## src/rtl/router_port_rx.sv

```systemverilog
// router_port_rx
// ---------------------------------------------------------------------------
// Receives the serial output side of a router port. Bits arrive LSB first and
// are framed by frameo_n and valido_n, both active low. Each byte is assembled
// in a shift register and pushed, tagged with last/err flags, into a
// first-word-fall-through FIFO. The consumer drains the FIFO with a
// valid/ready handshake.
//
// Parameters
//   FIFO_DEPTH  number of byte entries in the receive FIFO (power of 2, >= 4)
//
// Ports
//   clock       single clock; all state updates on its rising edge
//   reset_n     synchronous active-low reset
//   frameo_n    router frame, active low
//   valido_n    router bit valid, active low
//   dout        router serial data, LSB first
//   byte_data   head-of-FIFO data byte (0 while the FIFO is empty)
//   byte_last   head byte ends a packet
//   byte_err    head byte closes an aborted or partial packet
//   byte_valid  FIFO is non-empty
//   byte_ready  consumer accepts the head entry this cycle
//   pkt_count   number of cleanly terminated packets (wraps at 16 bits)
//   overflow    sticky flag, set when an entry is dropped on a full FIFO
// ---------------------------------------------------------------------------
module router_port_rx #(
  parameter int FIFO_DEPTH = 16
) (
  input  logic        clock,
  input  logic        reset_n,
  input  logic        frameo_n,
  input  logic        valido_n,
  input  logic        dout,
  output logic [7:0]  byte_data,
  output logic        byte_last,
  output logic        byte_err,
  output logic        byte_valid,
  input  logic        byte_ready,
  output logic [15:0] pkt_count,
  output logic        overflow
);

  localparam int AW = $clog2(FIFO_DEPTH);

  typedef enum logic [1:0] {
    SYNC = 2'd0,
    IDLE = 2'd1,
    RECV = 2'd2
  } state_t;

  state_t      state;
  state_t      state_next;

  logic [2:0]  bit_cnt;
  logic [7:0]  shift_reg;
  logic [7:0]  shift_cap;

  logic        capture;
  logic        push_req;
  logic        push_last;
  logic        push_err;
  logic [7:0]  push_data;
  logic        clean_end;
  logic        pkt_end;

  logic [9:0]  mem [FIFO_DEPTH];
  logic [AW:0] wr_ptr;
  logic [AW:0] rd_ptr;
  logic        fifo_empty;
  logic        fifo_full;
  logic        pop;
  logic        push;
  logic [9:0]  head;

  // ------------------------------------------------------------------------
  // FSM state register
  // ------------------------------------------------------------------------
  always_ff @(posedge clock) begin
    if (!reset_n) begin
      state <= SYNC;
    end else begin
      state <= state_next;
    end
  end

  // ------------------------------------------------------------------------
  // FSM next-state logic. SYNC waits for a frame gap so that a packet already
  // in flight when reset is released is skipped entirely. In RECV any cycle
  // with frameo_n high ends the packet, whether cleanly or as an abort.
  // ------------------------------------------------------------------------
  always_comb begin
    state_next = state;
    case (state)
      SYNC:    if (frameo_n)  state_next = IDLE;
      IDLE:    if (!frameo_n) state_next = RECV;
      RECV:    if (frameo_n)  state_next = IDLE;
      default: state_next = SYNC;
    endcase
  end

  // ------------------------------------------------------------------------
  // FSM output logic: decides bit capture and FIFO push requests.
  // shift_cap is the shift register with the current bit already inserted, so
  // a byte completing on this edge can be pushed without waiting a cycle.
  // ------------------------------------------------------------------------
  always_comb begin
    capture            = 1'b0;
    push_req           = 1'b0;
    push_last          = 1'b0;
    push_err           = 1'b0;
    clean_end          = 1'b0;
    pkt_end            = 1'b0;
    shift_cap          = shift_reg;
    shift_cap[bit_cnt] = dout;
    push_data          = shift_cap;

    case (state)
      IDLE: begin
        // First bit may coincide with the falling edge of the frame.
        capture = !frameo_n && !valido_n;
      end
      RECV: begin
        if (!valido_n) begin
          capture = 1'b1;
          pkt_end = frameo_n;
          if (bit_cnt == 3'd7) begin
            push_req  = 1'b1;
            push_last = frameo_n;
            clean_end = frameo_n;
          end else if (frameo_n) begin
            // Frame ended mid-byte: flush the zero-padded partial byte.
            push_req  = 1'b1;
            push_last = 1'b1;
            push_err  = 1'b1;
          end
        end else if (frameo_n) begin
          // Abort: shift_reg is already zero-padded, or 0x00 when nothing
          // is pending, so one push covers both cases.
          push_req  = 1'b1;
          push_last = 1'b1;
          push_err  = 1'b1;
          push_data = shift_reg;
          pkt_end   = 1'b1;
        end
      end
      default: ;
    endcase
  end

  // ------------------------------------------------------------------------
  // Byte assembly. The shift register is cleared after every completed byte
  // so that a later partial byte comes out zero-padded.
  // ------------------------------------------------------------------------
  always_ff @(posedge clock) begin
    if (!reset_n) begin
      bit_cnt   <= 3'd0;
      shift_reg <= 8'd0;
    end else if (pkt_end) begin
      bit_cnt   <= 3'd0;
      shift_reg <= 8'd0;
    end else if (capture) begin
      bit_cnt   <= bit_cnt + 3'd1;
      shift_reg <= (bit_cnt == 3'd7) ? 8'd0 : shift_cap;
    end
  end

  // ------------------------------------------------------------------------
  // Packet counter and sticky overflow. A clean end is counted even when its
  // entry is dropped on a full FIFO.
  // ------------------------------------------------------------------------
  always_ff @(posedge clock) begin
    if (!reset_n) begin
      pkt_count <= 16'd0;
      overflow  <= 1'b0;
    end else begin
      if (clean_end) begin
        pkt_count <= pkt_count + 16'd1;
      end
      if (push_req && fifo_full && !pop) begin
        overflow <= 1'b1;
      end
    end
  end

  // ------------------------------------------------------------------------
  // FIFO pointers carry one extra wrap bit to tell full from empty. A push
  // onto a full FIFO is accepted when the head is popped on the same edge.
  // A pop on an empty FIFO cannot occur because pop is qualified by
  // byte_valid.
  // ------------------------------------------------------------------------
  assign fifo_empty = (wr_ptr == rd_ptr);
  assign fifo_full  = (wr_ptr[AW] != rd_ptr[AW]) &&
                      (wr_ptr[AW-1:0] == rd_ptr[AW-1:0]);
  assign pop        = byte_valid && byte_ready;
  assign push       = push_req && (!fifo_full || pop);

  always_ff @(posedge clock) begin
    if (!reset_n) begin
      wr_ptr <= '0;
      rd_ptr <= '0;
    end else begin
      if (push) begin
        wr_ptr <= wr_ptr + 1'b1;
      end
      if (pop) begin
        rd_ptr <= rd_ptr + 1'b1;
      end
    end
  end

  // Storage is not reset; the pointers alone define which entries are live.
  always_ff @(posedge clock) begin
    if (push) begin
      mem[wr_ptr[AW-1:0]] <= {push_err, push_last, push_data};
    end
  end

  // Outputs are masked while empty so stale storage never shows at the port.
  assign head       = mem[rd_ptr[AW-1:0]];
  assign byte_valid = !fifo_empty;
  assign byte_data  = byte_valid ? head[7:0] : 8'd0;
  assign byte_last  = byte_valid && head[8];
  assign byte_err   = byte_valid && head[9];

endmodule

```

## config.mk

```make
export PLATFORM = ihp-sg13g2
export DESIGN_NAME = router_port_rx
export DESIGN_NICKNAME = d
export VERILOG_FILES = /design/src/rtl/router_port_rx.sv
export SDC_FILE = /design/constraint.sdc
export NUM_CORES = 1
export LEC_CHECK = 0
export ABC_AREA = 0
export BUFFER_PORTS_ARGS = -buffer_cell sg13g2_buf_2
export CAP_MARGIN = 10
export CORE_ASPECT_RATIO = 0.5
export CORE_MARGIN = 20
export CORE_UTILIZATION = 40
export CTS_CLUSTER_DIAMETER = 150
export CTS_CLUSTER_SIZE = 4
export DETAILED_ROUTE_END_ITERATION = 7
export REMOVE_ABC_BUFFERS = 1
export SYNTH_ARGS = -nofsm -noshare
export SYNTH_HDL_FRONTEND = slang
export SYNTH_SLANG_ARGS = --single-unit
```

## constraint.sdc

```tcl
create_clock -name clock -period 1.3 [get_ports clock]
set_input_delay 0.195 -clock clock [delete_from_list [all_inputs] [get_ports clock]]
set_output_delay 0.195 -clock clock [all_outputs]
set_load 0.02 [all_outputs]
```

# Yosys cells after proc, flatten, opt, wreduce, memory -nomap -nowiden
# Memory sizes are Yosys's and may differ from the RTL's. A register that Yosys moved wholly into a read port is not among the register bits.
# Index checks and enable logic that the tools add are counted.
dict set report op_classes {
  add_sub_neg 4
  n_lt_le_gt_ge 2
  n_eq_ne 8
  n_mux 32
  bitwise_logic 1
  reduce_logical 19
}
# op n
set op_table {}
lappend op_table {{8-bit two-way mux} 5}
lappend op_table {{1-bit two-way mux} 19}
lappend op_table {{16-bit by 1-bit adder with 16-bit output (second input constant)} 1}
lappend op_table {{5-bit by 1-bit adder with 5-bit output (second input constant)} 2}
lappend op_table {{1-bit logical AND} 9}
lappend op_table {{8-bit bitwise mux} 1}
lappend op_table {{4-bit two-way mux} 2}
lappend op_table {{5-bit == test} 1}
lappend op_table {{1-bit zero test} 5}
lappend op_table {{4-bit == test} 1}
lappend op_table {{3-bit by 4-bit < comparator with 1-bit output (second input constant)} 1}
lappend op_table {{2-bit two-way mux} 2}
lappend op_table {{2-bit one-hot mux with 2 select lines} 1}
lappend op_table {{2-bit OR reduction} 2}
lappend op_table {{3-bit by 1-bit adder with 3-bit output (second input constant)} 1}
lappend op_table {{1-bit demux with 3-bit select} 1}
lappend op_table {{3-bit == test (second input constant)} 1}
lappend op_table {{3-bit by 1-bit greater-or-equal comparator with 1-bit output (second input constant)} 1}
lappend op_table {{2-bit by 1-bit == test with 1-bit output (second input constant)} 1}
lappend op_table {{2-bit == test (second input constant)} 1}
lappend op_table {{2-bit zero test} 1}
lappend op_table {{2-bit by 1-bit inequality test with 1-bit output (second input constant)} 1}
lappend op_table {{2-bit inequality test (second input constant)} 1}
lappend op_table {{1-bit one-hot mux with 2 select lines} 1}
lappend op_table {{4 further kinds} 4}
dict set report totals {
  ff_bits 40
  mem_bits_rw 160
  in_bits 6
  out_inout_bits 28
  elab_cells 74
  memories 1
}
# name depth width read_ports rd_clocked_by_memory_dff wr line
set mem_list {}
lappend mem_list {mem 16 10 1 1 1 66} ;# logic [9:0] mem [FIFO_DEPTH];

# Logic depth before layout (Yosys ltp)
# Gate-level depths: netlist of run 1.
dict set report depth {
  word_depth 8
  ltp_mapped 10
  ltp_nobuf 5
}

# Least setup slack after synthesis of run 1
# No wires, ideal clock.
dict set report synth_path {
  path_type {reg-to-output}
  startpoint {reg with a tool-made name}
  endpoint {out byte_data[4]}
  t_arrival_ns 1.214
  t_required_ns 1.105
  setup_slack_ns -0.109
  stages_incl_launch_ff 7
  path_buffers 2
  cell_sequence {dfrbpq_1 -> buf_1 -> buf_1 -> a22oi_1 -> nor2_1 -> nor3_1 -> nor4_1}
}
# item line
set synth_lines {}
lappend synth_lines {{end: declaration} 34} ;# output logic [7:0] byte_data,

# Worst setup path after layout of run 1
dict set report layout_path {
  startpoint {reg wr_ptr[3]}
  endpoint {out byte_valid}
}
dict set report layout_between {
  elab_chain_len 2
}
# item line
set layout_lines {}
lappend layout_lines {{start: declaration} 67} ;# logic [AW:0] wr_ptr;
lappend layout_lines {{start signal: assignment} 203} ;# wr_ptr <= wr_ptr + 1'b1;
lappend layout_lines {{5-bit == test} 191} ;# assign fifo_empty = (wr_ptr == rd_ptr);
lappend layout_lines {{1-bit zero test} 220} ;# assign byte_valid = !fifo_empty;
lappend layout_lines {{end: declaration} 37} ;# output logic byte_valid,
# No other way between the ends.

==> results of run 1 <==
## final timing paths
kind,cells after the start,start,to
max,8,wr_ptr[3],byte_valid
min,3,frameo_n,state[0]
min reg2reg,2,shift_reg[7],shift_reg[7]
max reg2reg,10,wr_ptr[3],mem[6][0]
## cell families (layout without fill, tap and decap cells)
group                     count (synthesis)  count (layout)  synth area share, %
xor gates and xnor gates                 25              25                 2.03
muxes                                   213             213                 25.6
DFF                                     204             204                 55.8
other                                     1             204               0.0405
buffers and inverters                    92             290                 4.63
and+or+nand+nor                         161             161                 8.10
AOI/OAI and AO/OA                        69              69                 3.83
## layout make-up
cell class	instances	share of cell area, %
clock buffers	65	12.0
flip-flops and latches	204	40.6
inverters	17	0.397
multi-input cells	468	29.4
tie cells	204	6.01
repair buffers	208	11.6
## layout by cell type, fill, tap and decap left out, drive strengths merged
cell type	n
o21ai	14
nor2b	12
inv	17
tiehi	204
mux4	36
dfrbpq	204
and3	1
xnor2	18
and4	2
nand2	16
nor3	12
and2	10
mux2	177
nand2b	4
xor2	7
a21o	4
nand3	21
nor4	11
buf	273
nand3b	1
nor2	50
a221oi	1
nand4	11
or2	3
or3	5
a22oi	23
a21oi	27
or4	2
## repair_timing
item | in CTS | in global routing
resized for setup | 55 | 53
endpoints found under the setup margin | 172 | 192
setup buffers | 16 | 19
pin swaps | 12 | 21
## worst reg2reg max path, stage delays in order, from the launching register on
cell and delay (ns):
dfrbpq_1 0.18, xor2_1 0.13, nor4_2 0.07, buf_1 0.07, a221oi_1 0.16, buf_2 0.16
buf_1 0.09, nand4_1 0.11, buf_2 0.14, buf_8 0.10, mux2_1 0.14
## routing by layer
metal,part of all wire (%),track usage [%],routed length (µm)
Metal5,0,0,0
Metal4,0.43,0,138
Metal3,48,11.6,15500
Metal2,51,14.5,16500
## power by group through the flow
stage | registers, mW | logic (mW) | clock network [mW]
finish | 8.56 | 0.344 | 9.78
global placement | 8.62 | 0.292 | 0
global route | 8.56 | 0.378 | 10.1
floorplan | 8.63 | 0.185 | 0
detailed placement | 8.62 | 0.294 | 0
CTS | 8.56 | 0.313 | 9.85
## metrics by stage
stage	TNS, ns	util (%)	instances
after floorplan	-173.79	-	893
after global routing	-39.51	57.4	1166
after CTS	-18.83	55.9	1149
after detailed placement	-20.02	47.8	1069
final	-19.44	57.4	1166
after global placement	-17.61	47.8	1069
==> key figures, run 1 <==
Place
  • Setup WS pre-CTS: -0.183 ns
  • Placement Cell Area: 20500 µm²
  • RePlAce Congestion: 0.484
  • Hpwl dp: 23100 µm
  • # port buffers: 33

Yosys
  • Commonest cells post-synth: dfrbpq_1 (204), mux2_1 (177), nor2_1 (49)
  • Register area share after synthesis: 55.8%
  • Synth area leaders: dfrbpq_1 (56%), mux2_1 (18%), mux4_1 (7.7%)
  • Ys flop type: dfrbpq_1
  • Top-count cell post-synth: dfrbpq_1
  • Mapped cell area: 17900 µm²
  • Post-synth top area share: 55.8%
  • Post-synth top area cell: dfrbpq_1
  • Syn Area/Cell: 23.4 µm²
  • Ys Warns: 1
  • Post-synthesis instance total: around 770
  • #FFs+latches synth: 204
  • Synth unique cells: 35

Run status
  • Failing checks: negative setup slack
  • Status: finished, violations left

Critical path
  • Kind of critical path: flop to output pin
  • Worst Path Buf+Inv: 5
  • Critical path launch point type: flop
  • R2R setup slack: -0.17 ns
  • Req. time, crit path: 1.11 ns
  • CP Capture Type: output pin
  • CP arrival: ~1.3 ns
  • Crit-path leading delay family: buffers and inverters
  • CP max stage delay: 0.18 ns
  • Crit path max-delay cell type: dfrbpq_1
  • Critical path peak fanout: 3
  • Crit-path cells: xor2_1 > nor4_2 > buf_2 > and2_2 > buf_2 > buf_8 > inv_4 > buf_8

Floorplanning
  • N_taps: 0
  • Die area: 64300 µm²
  • Core area: around 43000 µm²
  • # IOs: 34
  • Initial Utilization: between 40% and 50%
  • Die height: about 190 µm
  • Cell Rows: 38
  • Die Wd: 339 µm

Routing
  • DRT Pass-1 Iters: 4
  • Wirelength per Cell: around 28 µm
  • Routed wire length: 32200 µm
  • Post-route ant nets: 0
  • Detailed-route DRC error count: 0
  • Vias per cell: 5.67
  • Via count: 6615
  • Iteration-0 DRC Markers: around 200

Final layout
  • Sequential Area: between 10000 and 15000 µm²
  • Fin area: 24700 µm²
  • FILL cells: 2062
  • Largest register FFs: 160
  • Footprint of the multi-input gates: 7260 µm²
  • Nets: 1169
  • Area delta synth->final: 37.6%
  • N_diodes: 0
  • Layout cell share with drive strength beyond 1: 19.6%

Power and ir drop
  • Leakage: 1370 nW
  • PwrDens: 758 nW/µm²
  • Combinational share of power: about 1.8%
  • Clock power share: between 50% and 60%
  • Sw power: 2.76 mW
  • Internal: 15.9 mW
  • Max VDD drop: 9760 µV
  • Total power draw: 18.7 mW
  • Sw Ratio: 14.7%
  • Flop pwr share: a little under half

Global routing
  • Vias in the first global route: 7227
  • Gr usage total: approximately 6.5%
  • Pin count of the biggest net entering global routing: 9
  • First-pass GRT wire length: between 40000 and 50000 µm
  • Grt total ovfl: 0
  • Initial antenna violation count: 0

Clock tree
  • H-tree depth: 3
  • TritonCTS clock tree: built
  • Post-CTS Hold Buffers: 0
  • Worst skew pair latency: approximately 0.27 ns
  • CTS Sinks: 204
  • CTS Buf Count: 60
  • Clock Tree Buf Depth: 3
  • Root buf cell: buf_16
  • Clock-pin slew on the worst setup and hold paths: 0.02 ns

Timing
  • RSZ-0062 raised after global routing: true
  • Final setup skew: 0.00516 ns
  • Max_slew headroom: roughly nine tenths
  • Final setup fails: 174
  • Period utilisation layout: 114%
  • Pins Over Slew Limit: 0
  • Hold_ws: 0.108 ns
  • Max-fanout violation count: 0
  • Minimum clock period: around 1.5 ns
  • Final-report hold violation count: 0
  • FMAX: 0.675 GHz
  • Actual slew at the worst max-slew pin: 0.206 ns
  • Setup ws final: -0.182 ns

Min path
  • Tightest Hold Check Type: primary input to flop

Run
  • Maxcap violations: 0
Power figures use the tool's default switching activity.
==> run 2: changes to the inputs <==
--- a/config.mk
+++ b/config.mk
@@ -8,12 +8,15 @@
 export ABC_AREA = 0
 export BUFFER_PORTS_ARGS = -buffer_cell sg13g2_buf_2
 export CAP_MARGIN = 10
+export CELL_PAD_IN_SITES_DETAIL_PLACEMENT = 1
+export CELL_PAD_IN_SITES_GLOBAL_PLACEMENT = 1
 export CORE_ASPECT_RATIO = 0.5
 export CORE_MARGIN = 20
 export CORE_UTILIZATION = 40
 export CTS_CLUSTER_DIAMETER = 150
 export CTS_CLUSTER_SIZE = 4
 export DETAILED_ROUTE_END_ITERATION = 7
+export PLACE_DENSITY_LB_ADDON = 0.1
 export REMOVE_ABC_BUFFERS = 1
 export SYNTH_ARGS = -nofsm -noshare
 export SYNTH_HDL_FRONTEND = slang
==> run 2 against run 1 <==
  * The run still ends with negative setup slack unresolved
  * Global-route usage rose by 0.85 points
  * Clock power rose by 0.6%
  * Final cell count fell by 0.26%
  * Count of clock-buffer cells in the layout did not move
  * Critical endpoint is now byte_data[0]
  * Non-clock buffer count fell by 3
==> key figures, run 2 (same netlist as run 1, synthesis figures left out) <==
Final layout
  • Largest register FFs: 160
  • N_diodes: 0
  • Fin area: roughly 25000 µm²
  • Area delta synth->final: 37.3%
  • Finished Core Util: 57.3%
  • Most frequent cells in the layout: tiehi (204), dfrbpq_1 (195), mux2_1 (175)
  • Layout cell share with drive strength beyond 1: between 20% and 30%
  • Commonest non-fill, non-tap cell in the layout: tiehi
  • Nets: about 1.2k

Timing
  • RSZ-0062 raised after global routing: true
  • Final setup skew: approximately 0.0074 ns
  • Max-fanout violation count: 0
  • Actual slew at the worst max-slew pin: between 0.2 and 0.25 ns
  • Minimum clock period: 1.52 ns
  • Period utilisation layout: 117%
  • Max_slew headroom: 90.1%
  • Final-report hold violation count: 0
  • Final setup fails: between 150 and 200
  • Pins Over Slew Limit: 0
  • Setup ws final: -0.215 ns
  • FMAX: 0.660 GHz

Floorplanning
  • Initial Utilization: roughly two fifths
  • N_taps: 0
  • Core area: 43000 µm²
  • Die Wd: 339 µm
  • Die height: ~190 µm
  • Die area: 64300 µm²
  • # IOs: 34
  • Cell Rows: 38

Power and ir drop
  • Max VDD drop: approximately 13000 µV
  • Total power draw: ~19 mW
  • Leakage: 1270 nW
  • Clock power share: 52.4%
  • Sw power: 2.82 mW
  • Combinational share of power: 1.9%
  • Internal: 15.9 mW
  • Flop pwr share: a little under half
  • PwrDens: between 700 and 800 nW/µm²
  • Sw Ratio: 15.0%

Routing
  • DRT Pass-1 Iters: 4
  • Vias per cell: 5.62
  • Detailed-route DRC error count: 0
  • Post-route ant nets: 0
  • DR WL Metal4: approximately 90 µm
  • Via count: 6538
  • Metal3 routed WL: 18000 µm
  • Wirelength per Cell: a little over 30 µm
  • Post-route Metal2 wirelength: between 15000 and 20000 µm
  • Iteration-0 DRC Markers: 208
  • Routed wire length: 35600 µm

Global routing
  • First-pass GRT wire length: 54800 µm
  • Initial antenna violation count: 0
  • Gr usage total: 7.30%
  • Pin count of the biggest net entering global routing: 9
  • Grt total ovfl: 0
  • Vias in the first global route: between 7k and 8k

Clock tree
  • TritonCTS clock tree: built
  • Worst skew pair latency: 0.27 ns
  • Clock-pin slew on the worst setup and hold paths: 0.02 ns
  • CTS Sinks: 204
  • Clock Tree Buf Depth: 3
  • Root buf cell: buf_16
  • H-tree depth: 3
  • CTS Buf Count: 60

Run status
  • Failing checks: negative setup slack
  • Status: finished, violations left

Min path
  • Hold depth: 3
  • Tightest Hold Check Type: primary input to flop

Critical path
  • Critical Path Sink: byte_data[0]
  • FF-to-FF path depth: 9
  • Critical path peak fanout: 8
  • Critical path launch point type: flop
  • R2R Path Start: rd_ptr[0]
  • CP Capture Type: output pin
  • Crit path from: wr_ptr[0]
  • Kind of critical path: flop to output pin
  • Req. time, crit path: 1.11 ns
  • CP arrival: between 1 and 1.5 ns
  • Reg2reg end: mem[14][7]
  • R2R setup slack: -0.18 ns

Place
  • Setup WS pre-CTS: -0.333 ns
  • RePlAce Congestion: roughly 0.49
  • Hpwl dp: 26100 µm
  • # port buffers: 33
  • Placement Cell Area: 20800 µm²

Run
  • Maxcap violations: 0
==> run 2: worst min path at each step <==
stage | slack, ns | start | to
after floorplan | 0.25 | shift_reg[7] | shift_reg[7]
after global placement | 0.27 | shift_reg[7] | shift_reg[7]
after detailed placement | 0.27 | shift_reg[7] | shift_reg[7]
after CTS | 0.07 | frameo_n | state[0]
after global routing | 0.09 | frameo_n | state[0]
final | 0.1 | frameo_n | state[0]
==> run 2: worst max-delay path: stages (launching register included) <==
cell,delay [ns]
dfrbpq_2,0.18
xor2_1,0.12
nor4_2,0.19
buf_2,0.12
and2_1,0.10
buf_8,0.11
buf_8,0.09
a21oi_2,0.04
buf_8,0.10
==> run 2: power groups by stage <==
stage | clock (mW) | sequential [mW] | combinational (mW)
after floorplan | 0 | 8.63 | 0.185
after global placement | 0 | 8.62 | 0.306
after detailed placement | 0 | 8.62 | 0.309
after CTS | 9.93 | 8.56 | 0.338
after global routing | 10.2 | 8.56 | 0.400
final | 9.84 | 8.56 | 0.361
==> run 2: timing repair <==
action                                  4_1_cts  5_1_grt
cloned                                        0        0
endpoints found under the setup margin      182      196
hold buffers                                  0        0
pin swaps                                    13       14
setup buffers                                13       17
gates resized for setup                      69       41
==> run 2: layer usage <==
| metal | GRT usage (%) | part of all wire (%) |
|---|---|---|
| Metal2 | 15.8 | 49 |
| Metal3 | 13.6 | 51 |
| Metal4 | 0 | 0.25 |
| Metal5 | 0 | 0 |
==> run 2: cell type report <==
cell class	instances	area, µm²
clock buffer	65	2950
multi-input combinational	468	7270
fill	2453	18400
sequential	204	10000
inverter	17	94.3
tie	204	1480
timing repair buffer	205	2790
==> run 2: stage by stage <==
step | setup TNS [ns] | hold WS (ns) | instances
after floorplan | -173.79 | 0.254 | 893
after global placement | -27.47 | 0.270 | 1078
after detailed placement | -27.63 | 0.272 | 1078
after CTS | -21.48 | 0.0731 | 1155
after global routing | -33.34 | 0.0885 | 1163
final | -18.68 | 0.0998 | 1163
